==> src/rtl/cpu_pkg.sv <==
// Shared core definitions: default register-file geometry, the hard-wired zero
// register index and the read-port source selector.
package cpu_pkg;

  localparam int         DATA_W_DEF = 32;
  localparam int         ADDR_W_DEF = 5;
  localparam logic [4:0] REG_ZERO   = 5'd0;

  // Where a read port takes its value from, in priority order.
  typedef enum logic [1:0] {
    SRC_ZERO   = 2'd0,
    SRC_BYPASS = 2'd1,
    SRC_ARRAY  = 2'd2
  } rd_src_e;

endpackage

==> src/rtl/regfile_rd_port.sv <==
// One combinational read port: enable/zero/bypass priority mux plus busy
// qualification against same-cycle writes.
module regfile_rd_port
  import cpu_pkg::*;
#(
  parameter int DATA_W   = DATA_W_DEF,
  parameter int ADDR_W   = ADDR_W_DEF,
  parameter int NUM_WR   = 2,
  parameter int ZERO_REG = 1
) (
  input  logic                     rst,
  input  logic                     en,
  input  logic [ADDR_W-1:0]        addr,
  input  logic [NUM_WR-1:0]        wr_en,
  input  logic [NUM_WR*ADDR_W-1:0] wr_addr,
  input  logic [NUM_WR*DATA_W-1:0] wr_data,
  input  logic [DATA_W-1:0]        array_data,
  input  logic                     busy,
  output logic [DATA_W-1:0]        data,
  output logic                     busy_out
);

  logic              hit;
  logic [DATA_W-1:0] hit_data;
  logic              is_zero;
  rd_src_e           src;

  assign is_zero = (ZERO_REG != 0) && (addr == ADDR_W'(REG_ZERO));

  // NOTE: every signal assigned in always_comb gets a default first, so no
  // path leaves it unassigned and no latch is inferred.
  always_comb begin
    hit      = 1'b0;
    hit_data = '0;
    // Ascending scan: the highest-index matching write port overrides.
    for (int w = 0; w < NUM_WR; w++) begin
      if (wr_en[w] && (wr_addr[w*ADDR_W +: ADDR_W] == addr)) begin
        hit      = 1'b1;
        hit_data = wr_data[w*DATA_W +: DATA_W];
      end
    end

    if (!rst || !en || is_zero) src = SRC_ZERO;
    else if (hit)               src = SRC_BYPASS;
    else                        src = SRC_ARRAY;
  end

  always_comb begin
    case (src)
      SRC_ZERO:   data = '0;
      SRC_BYPASS: data = hit_data;
      default:    data = array_data;
    endcase
  end

  // A same-cycle write supplies the value through the bypass, so no stall.
  assign busy_out = rst & en & busy & ~hit;

endmodule

==> src/rtl/regfile_mp.sv <==
// Multi-port MIPS32 register file with write-to-read bypass, pending-write
// scoreboard and a registered debug read port.
module regfile_mp
  import cpu_pkg::*;
#(
  parameter int DATA_W   = DATA_W_DEF,
  parameter int ADDR_W   = ADDR_W_DEF,
  parameter int NUM_RD   = 2,
  parameter int NUM_WR   = 2,
  parameter int ZERO_REG = 1
) (
  input  logic                     clk,
  input  logic                     rst,
  input  logic [NUM_RD-1:0]        rd_en_i,
  input  logic [NUM_RD*ADDR_W-1:0] rd_addr_i,
  output logic [NUM_RD*DATA_W-1:0] rd_data_o,
  output logic [NUM_RD-1:0]        rd_busy_o,
  input  logic [NUM_WR-1:0]        wr_en_i,
  input  logic [NUM_WR*ADDR_W-1:0] wr_addr_i,
  input  logic [NUM_WR*DATA_W-1:0] wr_data_i,
  input  logic                     busy_set_i,
  input  logic [ADDR_W-1:0]        busy_addr_i,
  input  logic [ADDR_W-1:0]        dbg_addr_i,
  output logic [DATA_W-1:0]        dbg_data_o
);

  localparam int DEPTH = 2 ** ADDR_W;

  logic [DATA_W-1:0] regs [DEPTH];
  logic [DEPTH-1:0]  busy;

  function automatic logic is_zero_addr(input logic [ADDR_W-1:0] a);
    return (ZERO_REG != 0) && (a == ADDR_W'(REG_ZERO));
  endfunction

  // NOTE: the storage array is reset element by element because the core
  // relies on every register starting at zero; this keeps it in flops.
  always_ff @(posedge clk) begin
    if (!rst) begin
      for (int i = 0; i < DEPTH; i++) regs[i] <= '0;
      busy       <= '0;
      dbg_data_o <= '0;
    end else begin
      // Reads the pre-edge array contents: no bypass on the debug path.
      dbg_data_o <= is_zero_addr(dbg_addr_i) ? '0 : regs[dbg_addr_i];

      // NOTE: non-blocking assignments in program order; the last one to a
      // target wins, which gives the higher write port priority and lets a
      // busy set override a same-cycle clear.
      for (int w = 0; w < NUM_WR; w++) begin
        if (wr_en_i[w]) begin
          if (!is_zero_addr(wr_addr_i[w*ADDR_W +: ADDR_W]))
            regs[wr_addr_i[w*ADDR_W +: ADDR_W]] <= wr_data_i[w*DATA_W +: DATA_W];
          busy[wr_addr_i[w*ADDR_W +: ADDR_W]] <= 1'b0;
        end
      end

      if (busy_set_i && !is_zero_addr(busy_addr_i))
        busy[busy_addr_i] <= 1'b1;
    end
  end

  for (genvar p = 0; p < NUM_RD; p++) begin : g_rd
    regfile_rd_port #(
      .DATA_W  (DATA_W),
      .ADDR_W  (ADDR_W),
      .NUM_WR  (NUM_WR),
      .ZERO_REG(ZERO_REG)
    ) u_port (
      .rst       (rst),
      .en        (rd_en_i[p]),
      .addr      (rd_addr_i[p*ADDR_W +: ADDR_W]),
      .wr_en     (wr_en_i),
      .wr_addr   (wr_addr_i),
      .wr_data   (wr_data_i),
      .array_data(regs[rd_addr_i[p*ADDR_W +: ADDR_W]]),
      .busy      (busy[rd_addr_i[p*ADDR_W +: ADDR_W]]),
      .data      (rd_data_o[p*DATA_W +: DATA_W]),
      .busy_out  (rd_busy_o[p])
    );
  end

endmodule
==> config.mk <==
export PLATFORM = asap7
export DESIGN_NAME = regfile_mp
export DESIGN_NICKNAME = d
export VERILOG_FILES = /design/src/rtl/cpu_pkg.sv /design/src/rtl/regfile_rd_port.sv /design/src/rtl/regfile_mp.sv
export SDC_FILE = /design/constraint.sdc
export NUM_CORES = 2
export LEC_CHECK = 0
export BUFFER_PORTS_ARGS = -buffer_cell BUFx2_ASAP7_75t_R
export CAP_MARGIN = 25
export CORE_ASPECT_RATIO = 1.25
export CORE_UTILIZATION = 57
export CORNER = TC
export CTS_CLUSTER_DIAMETER = 50
export DETAILED_ROUTE_END_ITERATION = 16
export PLACE_DENSITY = 0.85
export SLEW_MARGIN = 25
export SYNTH_ARGS = -nofsm -noshare
export SYNTH_HDL_FRONTEND = slang
export SYNTH_SLANG_ARGS = --single-unit
export TNS_END_PERCENT = 5
==> constraint.sdc <==
# times in ps, capacitances in fF
create_clock -name clk -period 284 [get_ports clk]
set_input_delay 28.4 -clock clk [delete_from_list [all_inputs] [get_ports clk]]
set_output_delay 28.4 -clock clk [all_outputs]
set_load 3 [all_outputs]
Word-level counts from Yosys, hierarchy flattened

Memories as Yosys holds them, arrays and structs flattened. A register that Yosys moved wholly into a read port is not among the register bits.
Index checks and enable logic that the tools add are counted.

Order comparisons: 8
Eq/ne operators: 6
Mux-type cells: 44
Bitwise operators: 14
Reductions and logical operators: 27

Operators with widths:

| kind                 | number |
|---|---|
| $mux W32             | 11 |
| $pmux W32 S2         | 2 |
| $and A32 B32 Y32     | 2 |
| $not A32 Y32         | 2 |
| $reduce_or A32 Y1    | 2 |
| $or A32 B32 Y32      | 1 |
| $logic_not A5 Y1     | 6 |
| $lt A5 B6 Y1 const B | 5 |
| $eq A5 B5 Y1         | 4 |
| $mux W1              | 20 |
| $demux W1 S5         | 3 |
| $ge A5 B1 Y1 const B | 3 |
| $bmux W1 S5          | 2 |
| $mux W5              | 2 |
| $logic_and A1 B1 Y1  | 8 |
| $mux W2              | 4 |
| $and A1 B1 Y1        | 6 |
| $eq A2 B1 Y1 const B | 2 |
| $logic_not A1 Y1     | 4 |
| $logic_not A2 Y1     | 2 |
| $logic_or A1 B1 Y1   | 4 |
| $not A1 Y1           | 3 |
| $reduce_or A2 Y1     | 1 |

Register bits after elaboration: 32
RAM bits: 1,024
Bits of input ports: 101
Word-level logic and storage cells: 101
Memories kept: 1

Memories:

| memory | words | bits a word | read ports | clocked after Yosys merged registers in | write ports | RTL line         | source |
|---|---|---|---|---|---|---|---|
| regs   | 32    | 32          | 3          | 1                                       | 32          | regfile_mp.sv:29 | `logic [DATA_W-1:0] regs [DEPTH];` |

Depth between registers and ports, before layout

Word-level depth: 13
Mapped depth: 10
Mapped depth without buffers: 6

Cells and area by module

From an unflattened synthesis, not the netlist that was laid out.

Cells, all modules: 11,127
Area, all modules: 1,285.140 um^2

Modules (own cells, without submodules):

| module          | times used | cells each | area each (um^2) |
|---|---|---|---|
| regfile_mp      | 1          | 10,765     | 1,232.127 |
| regfile_rd_port | 2          | 181        | 26.506 |

Least setup slack after synthesis

Ideal clock, no wire load.

Path type: input to output
Start: in rd_addr_i[6]
End: out rd_busy_o[1]
Arrival time: 279.7 ps
Data required time: 255.6 ps
Setup slack: -24.1 ps
Stages: 9
Buffers on the path: 4
Cells stage by stage: BUFx4f -> BUFx3 -> BUFx2 -> OA211x2 -> OR3x1 -> AND3x1 -> OR3x1 -> OA211x2 -> BUFx2

Longest elaborated chain between the ends: 6
Elaborated cells on any way between the ends: 11

Ends and longest elaborated chain:

| element                                                             | RTL line              | source |
|---|---|---|
| from (decl)                                                         | regfile_mp.sv:15      | `input logic [NUM_RD*ADDR_W-1:0] rd_addr_i,` |
| parallel branches: the longest is 5 deep, another holds $bmux W1 S5 | --                    |  |
| $and A1 B1 Y1 *                                                     | regfile_rd_port.sv:57 | `assign busy_out = rst & en & busy & ~hit;` |
| to (decl)                                                           | regfile_mp.sv:17      | `output logic [NUM_RD-1:0] rd_busy_o,` |

Mark *: on every way between the ends. The select of a mux whose other input is x is not followed.

==> results_dict.tcl <==
set metrics [dict create \
    setup_ws_ps -141 \
    grt_start_max_net_pins 54 \
    wirelength_um 47400 \
    path_clk_slew_ps 21 \
    avgSynthCellArea_um2 0.121 \
    synth_warnings 1 \
    start_kind "flip-flop" \
    num_vias 112000 \
    ys_seq_elements 1056 \
    ir_drop_mv 7.21 \
    crit_fanout 4 \
    grt_pass1_wl_um 63300 \
    synthArstFlopShare 0 \
    dr.pass1.iters 6 \
    hold_viol_final 0 \
    max-slew-margin-rel 0.408 \
    synth_xor_xnor_area_share 0.00277 \
    report.final.slew_viol_count 0 \
    syn2layout_area_growth_pct 12.1 \
    grt_setup_unrepaired "true" \
    final_cell_mix "NAND2x1 (1168), OA211x2 (1168), DFFHQNx1 (1055)" \
    power.density_nw_per_um2 9060 \
    yosysSeqAreaShare 0.279 \
    synth_comb_area_leader "compound AO/OA/AOI/OAI gates" \
    start_util 0.574 \
    design_area_um2 1240 \
    syn_nets 9215 \
    num-nets-final 9838 \
    rows 181 \
    gr-total-overflow 0 \
    final_core_util 0.644 \
    yosysUniqueCellTypes 35 \
    synth_compound_area_frac 0.378 \
    nFillCells 8272 \
    place.detailed.hpwl_um 31900 \
    cts_root_buf "BUFx16f" \
    min_to "regs[29][3]" \
    critPathTopFamily "simple AND/OR/NAND/NOR gates" \
    p_total_uw 11200 \
    yosys.area_share.simple 0.224 \
    drcViolationCount 0 \
    drtAntennaViolNets 0 \
    r2r-start "regs[25][18]" \
    cp.required_ps 256 \
    worst_slew_pin_slew_ps 189 \
    wire_per_inst_um 4.64 \
    die-area_um2 2110 \
    clock_latency_ps 106 \
    fin_cells 10200 \
    cp_slowest_cell "DFFHQNx1" \
    p_leak_uw 1.23 \
    max_stage_delay_ps 75 \
    grt_pass1_vias 95800 \
    period_share 1.50 \
    arrival_ps 396 \
    path_cells "NAND2x1 -> OA211x2 -> OR3x1 -> AND3x1 -> OR4x1 -> AO32x1 -> BUFx3" \
    crit_type "flip-flop to primary output" \
    gp_congestion 0.716 \
    core_area_um2 1920 \
    hold_class "input pin to flip-flop" \
    clockBufferDepth 3 \
    viasPerCell 11.0 \
    dpl_cell_area_um2 1190 \
    chipHeight_um 51.2 \
    cts_tree "built" \
    htreeDepth 2 \
    io_pins 199 \
    r2r_cells 8 \
    crit_path_end_kind "primary output" \
    grtUsageTotal 0.253 \
    min-delay-start "wr_data_i[35]" \
    antenna_cells 0 \
    r2r_end "dbg_data_o[18]" \
    port_buffers 198 \
    die_w_um 41.3 \
    fin_skew_ps 10.2 \
    cts.sinks 1056 \
    synth-main-ff-cell "DFFHQNx1" \
    postSynthCellCount 9114 \
    post-place-cells 9993 \
    seqCellArea_um2 308 \
    cap_viol_max_count 0 \
    crit_buf_inv 1 \
    reg2reg_slack_ps -11 \
    fmax_mhz 2350 \
    cts_buffers 55 \
    multiInputGateArea_um2 667 \
    drt_iter0_drc 5847 \
    setup_violations 69 \
    holdPathStages 3 \
    status "complete, but fails checks" \
    violations "negative setup slack" \
    path_depth 7 \
    syn_area_um2 1100 \
    synth_fa_ha_area_frac 0 \
    finalCriticalPeriod_ps 425 \
    drive_above_1_share 0.425 \
]
==> cell families (layout without fill, tap and decap cells) <==
family          after synthesis  count (layout)
buf+inv                    2026            2691
simple gates               2804            2804
flops                      1056            1056
xor+xnor                     19              19
compound gates             3209            3209
==> through the flow <==
stage	hold WS [ps]	setup WS (ps)	setup TNS, ps
CTS	0.00350	-141	-7925
floorplan	44.4	-10.4	-304
global placement	67.1	-107	-35467
detailed placement	67.8	-107	-38298
finish	6.39	-141	-7796
global route	4.31	-144	-8067
==> worst min-delay path, delay by kind of cell <==
family | cells | cell delay, ps
compound gates | 1 | 34
buf+inv | 2 | 61
==> layout make-up <==
class,count,share of cell area
clock buffers,76,0.0225
clock inverters,23,0.00266
inverters,860,0.0309
multi-input cells,6032,0.540
flip-flops and latches,1056,0.249
well taps,453,0.0107
repair buffers,1732,0.144
==> worst max-delay path by stage <==
stage,start,endpoint,slack (ps)
after CTS,regs[9][31],rd_data_o[63],-141
after global placement,rd_addr_i[6],rd_data_o[51],-107
after detailed placement,rd_addr_i[6],rd_data_o[51],-107
after floorplan,rd_addr_i[5],rd_busy_o[1],-10
final,regs[27][1],rd_data_o[33],-141
after global routing,regs[27][1],rd_data_o[33],-144
==> registers in the layout, indices dropped and copies added (netlist names) <==
| signal | cells |
|---|---|
| dbg_data_o | 32 |
| regs | 992 |
| busy | 32 |
==> Yosys cell counts, types with 42 or more instances <==
cell	count	share of area
AO21x1	458	0.036
OR4x1	42	0.0039
OR3x1	505	0.040
AND3x1	203	0.016
NOR2x1	501	0.040
BUFx2	980	0.065
AO221x1	529	0.070
OA21x2	143	0.013
AOI221x1	42	0.0078
AO32x1	118	0.012
AO222x2	608	0.097
BUFx3	137	0.011
OA211x2	1168	0.12
INVx1	857	0.034
NAND2x1	1168	0.093
DFFHQNx1	1056	0.28
AND2x2	337	0.027
==> what timing repair did <==
action | 4_1_cts | 5_1_grt
gates resized for setup | 61 | 7
hold endpoints to repair | 341 | 0
hold buffers | 134 | 0
pin swaps | 93 | 27
endpoints found under the setup margin | 66 | 68
setup buffers | 3 | 3
==> routing by layer <==
layer  global-route usage  up-vias  routed length (um)
M1                      -    35200                   -
M2                  0.446    54500                9190
M3                  0.456    17000               19400
M4                  0.169     4673               11900
M5                  0.176      657                5800
M6                 0.0136      111                 723
M7                 0.0185        -                 424
==> power by group <==
group          switching [uW]  leakage, uW  internal (uW)  total [uW]
Combinational            1510        0.950           1130        2630
Sequential               58.4        0.232           4510        4570
Clock                    1750       0.0481           2240        3990
Total                    3310         1.23           7880       11200
(Power assumes the default switching activity.)
